**src/rtl/hba_pkg.sv**
```systemverilog
// Shared definitions for the HBA bus master: FSM state encoding and default bus widths.
package hba_pkg;

  localparam int HBA_DBUS_WIDTH = 8;
  localparam int HBA_ADDR_WIDTH = 12;

  typedef enum logic [1:0] {
    IDLE = 2'd0,
    REQ  = 2'd1,
    XFER = 2'd2,
    DONE = 2'd3
  } hba_state_e;

endpackage

```
**src/rtl/hba_master.sv**
```systemverilog
// HBA bus master: accepts one command at a time, arbitrates for the bus, runs one transfer.
// Optional XFER timeout is enabled by defining HBA_MASTER_TIMEOUT_EN.
module hba_master
  import hba_pkg::*;
#(
  parameter int DBUS_WIDTH     = HBA_DBUS_WIDTH,
  parameter int ADDR_WIDTH     = HBA_ADDR_WIDTH,
  parameter int TIMEOUT_CYCLES = 255
) (
  input  logic                  hba_clk,
  input  logic                  hba_reset,
  input  logic                  cmd_valid,
  output logic                  cmd_ready,
  input  logic                  cmd_rnw,
  input  logic [ADDR_WIDTH-1:0] cmd_addr,
  input  logic [DBUS_WIDTH-1:0] cmd_wdata,
  output logic                  rsp_valid,
  output logic [DBUS_WIDTH-1:0] rsp_rdata,
  output logic                  rsp_err,
  output logic                  hba_mrequest,
  input  logic                  hba_mgrant,
  output logic                  hba_select,
  output logic                  hba_rnw,
  output logic [ADDR_WIDTH-1:0] hba_abus,
  output logic [DBUS_WIDTH-1:0] hba_dbus_mstr,
  input  logic [DBUS_WIDTH-1:0] hba_dbus,
  input  logic                  hba_xferack
);

  hba_state_e state_q, state_d;

  logic                  cmd_rnw_q, cmd_rnw_d;
  logic [ADDR_WIDTH-1:0] cmd_addr_q, cmd_addr_d;
  logic [DBUS_WIDTH-1:0] cmd_wdata_q, cmd_wdata_d;

  logic                  cmd_ready_d;
  logic                  rsp_valid_d;
  logic [DBUS_WIDTH-1:0] rsp_rdata_d;
  logic                  rsp_err_d;
  logic                  mrequest_d;
  logic                  select_d;
  logic                  rnw_d;
  logic [ADDR_WIDTH-1:0] abus_d;
  logic [DBUS_WIDTH-1:0] dbus_mstr_d;
  logic                  timeout;

`ifdef HBA_MASTER_TIMEOUT_EN
  localparam int CNT_W = $clog2(TIMEOUT_CYCLES + 1);

  logic [CNT_W-1:0] xfer_cnt;

  // Counts completed XFER cycles; reads as zero on the first XFER cycle.
  always_ff @(posedge hba_clk) begin
    if (hba_reset) begin
      xfer_cnt <= '0;
    end else if (state_q == XFER) begin
      xfer_cnt <= xfer_cnt + 1'b1;
    end else begin
      xfer_cnt <= '0;
    end
  end

  assign timeout = (state_q == XFER) && (xfer_cnt == CNT_W'(TIMEOUT_CYCLES - 1));
`else
  logic unused_timeout_cfg;

  assign unused_timeout_cfg = (TIMEOUT_CYCLES != 0);
  assign timeout            = 1'b0;
`endif

  always_comb begin
    state_d     = state_q;
    cmd_rnw_d   = cmd_rnw_q;
    cmd_addr_d  = cmd_addr_q;
    cmd_wdata_d = cmd_wdata_q;
    rsp_rdata_d = rsp_rdata;
    rsp_err_d   = rsp_err;

    case (state_q)
      IDLE: begin
        if (cmd_valid) begin
          cmd_rnw_d   = cmd_rnw;
          cmd_addr_d  = cmd_addr;
          cmd_wdata_d = cmd_wdata;
          state_d     = REQ;
        end
      end
      REQ: begin
        if (hba_mgrant) begin
          state_d = XFER;
        end
      end
      XFER: begin
        // An ack wins over a timeout landing on the same cycle.
        if (hba_xferack) begin
          rsp_rdata_d = cmd_rnw_q ? hba_dbus : '0;
          rsp_err_d   = 1'b0;
          state_d     = DONE;
        end else if (timeout) begin
          rsp_rdata_d = '0;
          rsp_err_d   = 1'b1;
          state_d     = DONE;
        end
      end
      DONE: begin
        state_d = IDLE;
      end
      default: begin
        state_d = IDLE;
      end
    endcase

    // Outputs are registered from the next state so they line up with it.
    cmd_ready_d = (state_d == IDLE);
    mrequest_d  = (state_d == REQ) || (state_d == XFER);
    select_d    = (state_d == XFER);
    rnw_d       = select_d && cmd_rnw_d;
    abus_d      = select_d ? cmd_addr_d : '0;
    dbus_mstr_d = (select_d && !cmd_rnw_d) ? cmd_wdata_d : '0;
    rsp_valid_d = (state_d == DONE);
  end

  always_ff @(posedge hba_clk) begin
    if (hba_reset) begin
      state_q       <= IDLE;
      cmd_rnw_q     <= 1'b0;
      cmd_addr_q    <= '0;
      cmd_wdata_q   <= '0;
      cmd_ready     <= 1'b1;
      rsp_valid     <= 1'b0;
      rsp_rdata     <= '0;
      rsp_err       <= 1'b0;
      hba_mrequest  <= 1'b0;
      hba_select    <= 1'b0;
      hba_rnw       <= 1'b0;
      hba_abus      <= '0;
      hba_dbus_mstr <= '0;
    end else begin
      state_q       <= state_d;
      cmd_rnw_q     <= cmd_rnw_d;
      cmd_addr_q    <= cmd_addr_d;
      cmd_wdata_q   <= cmd_wdata_d;
      cmd_ready     <= cmd_ready_d;
      rsp_valid     <= rsp_valid_d;
      rsp_rdata     <= rsp_rdata_d;
      rsp_err       <= rsp_err_d;
      hba_mrequest  <= mrequest_d;
      hba_select    <= select_d;
      hba_rnw       <= rnw_d;
      hba_abus      <= abus_d;
      hba_dbus_mstr <= dbus_mstr_d;
    end
  end

endmodule

```
**config.mk**
```make
export PLATFORM = asap7
export DESIGN_NAME = hba_master
export DESIGN_NICKNAME = d
export VERILOG_FILES = /design/src/rtl/hba_pkg.sv /design/src/rtl/hba_master.sv
export SDC_FILE = /design/constraint.sdc
export NUM_CORES = 1
export LEC_CHECK = 0
export BUFFER_PORTS_ARGS = -buffer_cell BUFx2_ASAP7_75t_R
export CAP_MARGIN = 25
export CORE_MARGIN = 1.5
export CORE_UTILIZATION = 42
export CORNER = BC
export CTS_CLUSTER_SIZE = 14
export DETAILED_ROUTE_END_ITERATION = 8
export PLACE_DENSITY = 0.68
export SYNTH_ARGS = -nofsm -noshare
export SYNTH_HDL_FRONTEND = slang
export SYNTH_SLANG_ARGS = --single-unit
```
**constraint.sdc**
```tcl
# times in ps, capacitances in fF
create_clock -name hba_clk -period 140 [get_ports hba_clk]
set_input_delay 7 -clock hba_clk [delete_from_list [all_inputs] [get_ports hba_clk]]
set_output_delay 7 -clock hba_clk [all_outputs]
set_load 5 [all_outputs]
```
==> results of run 1 <==
## cells in the final DEF, fill, tap and decap left out, types with 3 or more instances in the layout
master / count
NAND2x1: 8
OA21x2: 3
AO21x1: 10
AO32x1: 8
BUFx3: 15
BUFx2: 148
DFFHQNx1: 55
BUFx6f: 7
NAND2x2: 7
AOI21x1: 3
INVx1: 44
AND4x2: 8
OA211x2: 34
## worst max-delay path: stages (launching register included)
cell,delay [ps]
DFFHQNx2,54
INVx2,9
AND3x1,20
OA21x2,19
BUFx6f,15
AND4x2,25
## how the worst min path moves through the flow
stage | to | depth (start not counted) | start
3_5_place_dp | state_q[0] | 2 | hba_reset
2_1_floorplan | hba_mrequest | 1 | hba_xferack
6_report | state_q[0] | 5 | hba_mgrant
4_1_cts | state_q[0] | 5 | hba_mgrant
5_1_grt | state_q[0] | 5 | hba_mgrant
3_3_place_gp | state_q[0] | 2 | hba_reset
## area by class of cell
type	instances	area, sq um	area share, %
clock buffer	7	0.5978	1.375
clock inverter	1	0.07290	0.1677
inverter	46	2.041	4.695
multi-input combinational	88	9.871	22.70
sequential	56	16.34	37.59
tap	60	1.750	4.024
tie	1	0.04374	0.1006
timing repair buffer	165	12.76	29.34
## where the power goes
part / total, mW / internal [mW] / switching [mW]
Combinational: 0.265 / 0.146 / 0.119
Clock: 0.272 / 0.0876 / 0.184
Sequential: 0.662 / 0.646 / 0.0156
## cells by family (layout without fill, tap and decap cells)
kind of cell / Yosys count / in the layout
buf+inv: 60 / 219
compound gates: 58 / 58
flops: 56 / 56
simple gates: 30 / 30
other cells: 1 / 1
## state kept, by name (all words and copies together), names as in the netlist
register       flops
hba_mrequest       1
rsp_rdata          8
rsp_valid          1
state_q            2
hba_select         1
hba_dbus_mstr      8
hba_abus          12
hba_rnw            1
cmd_ready          1
cmd_addr_q        12
cmd_wdata_q        8
cmd_rnw_q          1
## through the flow
stage,setup WS (ps),std cells
2_1_floorplan,-14.10,205
3_3_place_gp,-14.09,333
3_5_place_dp,-15.85,333
4_1_cts,-11.89,419
5_1_grt,-17.27,424
6_report,-13.68,424
## routing by layer
metal  up-vias  global-route usage, %  routed length, um
M7           -                      0                  0
M6           0                      0                  0
M2        1173                  11.88                231
M3         119                  11.66                277
M1         997                      -                  -
M4          33                  3.404                 69
M5           0                  2.158                 31
## repair_timing
action / in CTS / in global routing
cloned: 1 / 2
gates resized for setup: 6 / 11
setup endpoints to repair: 50 / 50
pin swaps: 0 / 12
setup buffers: 1 / 3
hold buffers: 76 / 0
endpoints found under the hold margin: 47 / 0
==> flow_metrics.tcl, run 1 <==
set metrics [dict create \
    syn_inst 205 \
    cp.arrival_ps 187 \
    rsz0062_at_grt "yes" \
    power_mw 1.199 \
    tns_ps -386.9 \
    avgViaCountPerCell 5.476 \
    violations "negative setup slack" \
    first_global_vias 2320 \
    synthTopCellsByArea "DFFHQNx1 56%, OA211x2 14%, INVx1 6.8%, NAND2x1 4.2%, AND4x2 3.2%" \
    clkTransAtPathRegs_ps 35 \
    grt_pass1_wl_um 991 \
    synth_compound_area_share_pct 22.21 \
    final_area_sq_um 43.48 \
    fin_crit_sh_pct 109.8 \
    drive_above_1_share_pct 63.46 \
    peakVddDrop_mv 7.106 \
    worst_slew_pin_slew_ps 35.52 \
    power_leakage_nw 26.87 \
    drc 0 \
    cts_buffers 5 \
    r2r_slack_ps -14 \
    ys_types 18 \
    end_kind "flip-flop" \
    synth-xor-area-share_pct 0 \
    cts_buffer_depth 2 \
    fill_cells 341 \
    synth_common_cells "56 x DFFHQNx1, 45 x INVx1, 34 x OA211x2" \
    synth_most_common_cell "DFFHQNx1" \
    fin_hold_ws_ps 3.130 \
    synthesis.nets 239 \
    synth.avg_cell_area_sq_um 0.1412 \
    portBuffers 66 \
    synth_top_area_share_pct 56.39 \
    post-route-worst-setup-slack_ps -13.68 \
    grt_usage_pct 5.938 \
    clk_latency_ps 43 \
    row_count 30 \
    start_kind "flip-flop" \
    synthArstFlopShare_pct 0 \
    outcome "complete, but fails checks" \
    io-pin-count 68 \
    fmax_mhz 6507 \
    setup.worst_path.start "state_q[0]" \
    yosys.area_share.simple_pct 10.07 \
    cts_tree "done" \
    skew_ps 4.143 \
    drv_cap 0 \
    first_pass_iters 6 \
    die_width_um 11.30 \
    drv_slew 0 \
    synth-seq-area-share_pct 56.39 \
    synth_area_sq_um 28.96 \
    ys_warn_count 1 \
    grt_start_max_net_pins 18 \
    routed_wl_um 609 \
    report.final.setup_viol 50 \
    area_delta_synth_final_pct 50.15 \
    antennaDiodeCount 0 \
    p_per_area_nw_per_um2 27570 \
    grt_overflow 0 \
    start_util_pct 43.27 \
    rr_startpoint "state_q[0]" \
    ys_ff_latch 56 \
    cts_sinks 56 \
    synthAdderAreaFrac_pct 0 \
    h-tree-depth 2 \
    criticalPathCategory "reg2reg" \
    place_congestion 0.5429 \
    finish.utilization_pct 64.97 \
    ys.flop_type "DFFHQNx1" \
    layout_min_cycle_time_ps 153.7 \
    hp-class "in2reg" \
    hold_violations 0 \
    worst_r2r_path_depth 5 \
    drtAntennaViolNets 0 \
    synth_comb_area_leader "compound AO/OA/AOI/OAI gates" \
    yosysTopAreaCell "DFFHQNx1" \
    nets 397 \
    die_h_um 11.30 \
    coreArea_sq_um 66.92 \
    r2r-end "hba_dbus_mstr[6]" \
    cts_root_buf "BUFx2" \
    wire_per_inst_um 1.436 \
    worstPathRequired_ps 174 \
    placed_cell_area_sq_um 36.01 \
    drt-initial-drc-count 52 \
    route.vias.total 2322 \
    endpoint "hba_dbus_mstr[6]" \
    design.die.area_sq_um 127.8 \
    slew_headroom_pct 88.90 \
    path_max_fanout 10 \
    dp_hpwl_um 405.4 \
]
No activity file was read; power rests on OpenSTA's default activity.
==> inputs of run 2 (changes only) <==
PLACE_DENSITY = 0.7   (was 0.68)
==> run 2 against run 1 <==
Against the previous run: the run still ends with negative setup slack unresolved; critical endpoint is now cmd_addr_q[3]; sequential share of layout area increased by 0.45 points; largest power group unchanged; core utilization decreased by 0.76 points; worst hold slack got worse by 1.6 ps; setup slack improved by 1.8 ps; critical path type unchanged; clock power increased by 9.2%; first-iteration DRC count increased by 27%.
==> flow_metrics.tcl, run 2 (synthesis gave the netlist of run 1 again) <==
set metrics [dict create \
    wire_per_inst_um 1.538 \
    antennaDiodeCount 0 \
    power_leakage_nw 26.40 \
    final_common_cell "BUFx2" \
    hp-class "in2reg" \
    start_kind "flip-flop" \
    portBuffers 66 \
    layout_min_cycle_time_ps 151.9 \
    fmax_mhz 6584 \
    swShare_pct 26.24 \
    place_congestion 0.5347 \
    die_width_um 11.30 \
    path_max_fanout 9 \
    wl_m4_um 77 \
    drt-initial-drc-count 66 \
    clk_latency_ps 42 \
    h-tree-depth 2 \
    dp_hpwl_um 407.8 \
    power_mw 1.215 \
    drc 0 \
    route.m3.wl_um 305 \
    post-route-worst-setup-slack_ps -11.88 \
    cp.arrival_ps 187 \
    rsz0062_at_grt "yes" \
    worstPathRequired_ps 175 \
    route.vias.total 2425 \
    criticalPathCategory "reg2reg" \
    cts_sinks 56 \
    combPwrFrac_pct 21.2 \
    cts_buffer_depth 2 \
    cts_tree "done" \
    final_area_sq_um 42.97 \
    die_h_um 11.30 \
    coreArea_sq_um 66.92 \
    io-pin-count 68 \
    drive_above_1_share_pct 62.22 \
    first_pass_iters 4 \
    first_global_vias 2283 \
    report.final.setup_viol 50 \
    end_kind "flip-flop" \
    wl_m2_um 231 \
    design.die.area_sq_um 127.8 \
    largest_registers "cmd_addr_q (12), hba_abus (12)" \
    p_int_mw 0.8961 \
    start_util_pct 43.27 \
    drv_cap 0 \
    outcome "complete, but fails checks" \
    final_cell_mix "147 x BUFx2, 55 x DFFHQNx1, 45 x INVx1" \
    power_frac_seq_pct 54.4 \
    dp.cells 331 \
    worst_slew_pin_slew_ps 36.34 \
    drtAntennaViolNets 0 \
    fin_cells 420 \
    drv_slew 0 \
    power.net_switching_mw 0.3188 \
    cts_buffers 5 \
    grt_overflow 0 \
    peakVddDrop_mv 8.729 \
    grt_start_max_net_pins 17 \
    hold_violations 0 \
    slew_headroom_pct 88.64 \
    routed_wl_um 646 \
    avgViaCountPerCell 5.774 \
    clkTransAtPathRegs_ps 35 \
    row_count 30 \
    finish.utilization_pct 64.20 \
    violations "negative setup slack" \
    grt_usage_pct 6.252 \
    nets 393 \
    area_delta_synth_final_pct 48.39 \
    skew_ps 3.094 \
    grt_pass1_wl_mm 1.021 \
    fin_crit_sh_pct 108.5 \
    placed_cell_area_sq_um 35.78 \
    post-place-ws_ps -21.33 \
    p_per_area_nw_per_um2 28280 \
    clkPwrFrac_pct 24.5 \
    cts_root_buf "BUFx2" \
]
[run 2: what timing repair did]
item | 4_1_cts | 5_1_grt
setup endpoints to repair | 43 | 51
pin swaps | 11 | 13
setup buffers | 3 | 0
hold buffers | 72 | 2
cloned | 4 | 0
resized for setup | 9 | 2
hold endpoints to repair | 46 | 2
[run 2: layer usage]
metal / global-route usage [%] / part of all wire (%)
M7: 0 / 0
M5: 2.224 / 4.8
M3: 12.71 / 47
M2: 12.02 / 36
M6: 0 / 0
M4: 3.597 / 12
[run 2: power by group through the flow]
stage	Sequential (mW)	Combinational (mW)	Clock, mW
detailed placement	0.683	0.196	0
global route	0.662	0.268	0.313
global placement	0.683	0.195	0
CTS	0.660	0.253	0.300
finish	0.661	0.257	0.297
floorplan	0.683	0.145	0
[run 2: critical path, cell delays in order, from the launching register on]
cell,delay (ps)
DFFHQNx1,47
BUFx3,17
AND2x4,15
NAND2x2,12
BUFx6f,19
NAND2x1,11
OA211x2,21
[run 2: final cells by class]
| type | instances | area, sq um |
|---|---|---|
| clock buffer | 7 | 0.6707 |
| clock inverter | 1 | 0.07290 |
| tie | 1 | 0.04374 |
| fill | 316 | 23.95 |
| tap | 60 | 1.750 |
| sequential | 56 | 16.34 |
| timing repair buffer | 159 | 12.09 |
| inverter | 46 | 2.027 |
| multi-input combinational | 90 | 9.973 |
[run 2: worst paths after layout]
check                       from          endpoint  slack, ps  cells past startpoint
hold reg to reg   cmd_wdata_q[0]  hba_dbus_mstr[0]         42                      2
setup reg to reg      state_q[1]     cmd_addr_q[3]        -12                      6
setup / recovery      state_q[1]     cmd_addr_q[3]        -12                      6
hold / removal       hba_dbus[5]      rsp_rdata[5]          2                      4
[run 2: per-stage QoR]
step | hold WS [ps] | setup TNS [ps]
4_1_cts | 0.02705 | -382.1
3_3_place_gp | 19.02 | -479.9
6_report | 1.547 | -409.9
2_1_floorplan | 2.924 | -320.3
3_5_place_dp | 19.23 | -562.2
5_1_grt | 0.3016 | -594.8
==> inputs of run 3 (changes only) <==
CORE_UTILIZATION = 47   (was 42)
PLACE_DENSITY = 0.77   (was 0.7)
SKIP_LAST_GASP = 1   (was default)
==> run 3 against run 2 <==
Against the previous run: the flow still finishes with violations (negative setup slack); fmax down 0.55%; power rose by 9.9%; via count is 4.1% higher; cell area rose by 4.0%; wire length is 7.9% higher; core utilization up 11 points; largest power group unchanged; highest routed layer unchanged.
==> flow_metrics.tcl, run 3 (synthesis gave the netlist of run 1 again) <==
set metrics [dict create \
    dp_hpwl_um 405.3 \
    power_frac_seq_pct 49.6 \
    cts_buffers 5 \
    p_per_area_nw_per_um2 29870 \
    start_kind "flip-flop" \
    coreArea_sq_um 59.19 \
    worst_slew_pin_slew_ps 43.36 \
    routed_wl_um 697 \
    wire_per_inst_um 1.632 \
    path_max_fanout 11 \
    drive_above_1_share_pct 63.88 \
    worstPathCellList "BUFx3 > AND3x4 > OA21x2 > OA211x2" \
    critPathMaxStageDelay_ps 55 \
    start_util_pct 48.92 \
    post-place-ws_ps -22.14 \
    fmax_mhz 6548 \
    post-route-worst-setup-slack_ps -12.72 \
    first_global_vias 2394 \
    final_cell_mix "149 x BUFx2, 55 x DFFHQNx1, 45 x INVx1" \
    end_kind "flip-flop" \
    power.net_switching_mw 0.3383 \
    grt_pass1_wl_mm 1.102 \
    hold_violations 0 \
    place_congestion 0.5279 \
    area_delta_synth_final_pct 54.38 \
    portBuffers 66 \
    largest_registers "cmd_addr_q (12), hba_abus (12)" \
    grt_overflow 0 \
    skew_ps 4.488 \
    finish.utilization_pct 75.52 \
    cts_buffer_depth 2 \
    route.vias.total 2525 \
    cts_root_buf "BUFx2" \
    drc 0 \
    fin_crit_sh_pct 109.1 \
    rsz0062_at_grt "yes" \
    cp_slowest_cell "DFFHQNx2" \
    slew_headroom_pct 86.45 \
    fill_cells 274 \
    cp.arrival_ps 195 \
    report.final.setup_viol 50 \
    drtAntennaViolNets 0 \
    cts_tree "done" \
    power_leakage_nw 28.28 \
    grt_start_max_net_pins 18 \
    p_int_mw 0.9970 \
    row_count 28 \
    first_pass_iters 3 \
    power_mw 1.335 \
    die_width_um 10.85 \
    io-pin-count 68 \
    cts_sinks 56 \
    h-tree-depth 2 \
    combPwrFrac_pct 20.9 \
    die_h_um 10.85 \
    nets 404 \
    criticalPathCategory "reg2reg" \
    fin_cells 427 \
    drv_slew 0 \
    clk_latency_ps 43 \
    tns_ps -396.8 \
    outcome "complete, but fails checks" \
    peakVddDrop_mv 9.222 \
    drt-initial-drc-count 25 \
    clkPwrFrac_pct 29.6 \
    antennaDiodeCount 0 \
    grt_usage_pct 7.054 \
    worstPathRequired_ps 182 \
    design.die.area_sq_um 117.7 \
    final_common_cell "BUFx2" \
    dp.cells 327 \
    avgViaCountPerCell 5.913 \
    clkTransAtPathRegs_ps 39 \
    hp-class "in2reg" \
    swShare_pct 25.33 \
    layout_min_cycle_time_ps 152.7 \
    drv_cap 0 \
    violations "negative setup slack" \
]
==> run 3: cell types whose count changed in the layout (fill, tap and decap cells not counted), moves of 2 or more <==
cell / previous run / this run
NAND2x2: 4 / 6
AND3x4: 1 / 4
BUFx4f: 2 / 0
BUFx3: 13 / 18
BUFx2: 147 / 149
BUFx6f: 3 / 6
==> run 3: cell type report <==
type	instances	area, sq um	area share (%)
sequential	56	16.34	36.56
clock inverter	1	0.07290	0.1631
tie	1	0.04374	0.09785
multi-input combinational	92	10.60	23.71
timing repair buffer	168	12.95	28.96
tap	56	1.633	3.653
clock buffer	7	1.035	2.316
inverter	46	2.027	4.534
==> run 3: worst paths after layout <==
path | startpoint | end | slack (ps) | cells after the start
min | cmd_addr[6] | hba_abus[6] | 4 | 4
min reg2reg | cmd_wdata_q[3] | hba_dbus_mstr[3] | 41 | 2
max reg2reg | state_q[0] | hba_abus[1] | -13 | 4
max | state_q[0] | hba_abus[1] | -13 | 4
==> run 3: power by group through the flow <==
| stage | registers [mW] | logic (mW) | clock network, mW |
|---|---|---|---|
| after floorplan | 0.683 | 0.145 | 0 |
| after global placement | 0.683 | 0.192 | 0 |
| after detailed placement | 0.683 | 0.194 | 0 |
| after CTS | 0.661 | 0.270 | 0.396 |
| after global routing | 0.664 | 0.289 | 0.409 |
| final | 0.662 | 0.279 | 0.395 |
==> run 3: layer usage <==
| layer | wire (um) | up-vias | GRT usage (%) | share of wire (%) |
|---|---|---|---|---|
| M2 | 240 | 1305 | 13.57 | 34 |
| M5 | 31 | 0 | 2.815 | 4.4 |
| M4 | 78 | 38 | 3.391 | 11 |
| M7 | 0 | - | 0 | 0 |
| M3 | 346 | 164 | 14.54 | 50 |
| M1 | - | 1018 | - | - |
| M6 | 0 | 0 | 0 | 0 |
==> run 3: worst max-delay path: cells and delay by family, from the launching register on <==
| family | cells | cell delay [ps] |
|---|---|---|
| AND/OR/NAND/NOR | 1 | 18 |
| buffers and inverters | 1 | 19 |
| flip-flops | 1 | 55 |
| AO/OA/AOI/OAI | 2 | 58 |
==> run 3: stage by stage <==
stage / hold WS [ps] / cell area, sq um
final: 4.056 / 44.70
after global routing: 2.399 / 44.70
after CTS: 0.8263 / 44.19
after detailed placement: 18.35 / 35.60
after global placement: 18.44 / 35.60
after floorplan: 2.924 / 29.19
==> run 3: repair_timing <==
action,in CTS,in global routing
setup buffers,6,1
endpoints found under the setup margin,50,52
hold buffers,76,1
cloned,7,1
pin swaps,11,13
gates resized for setup,21,4
hold endpoints to repair,46,1
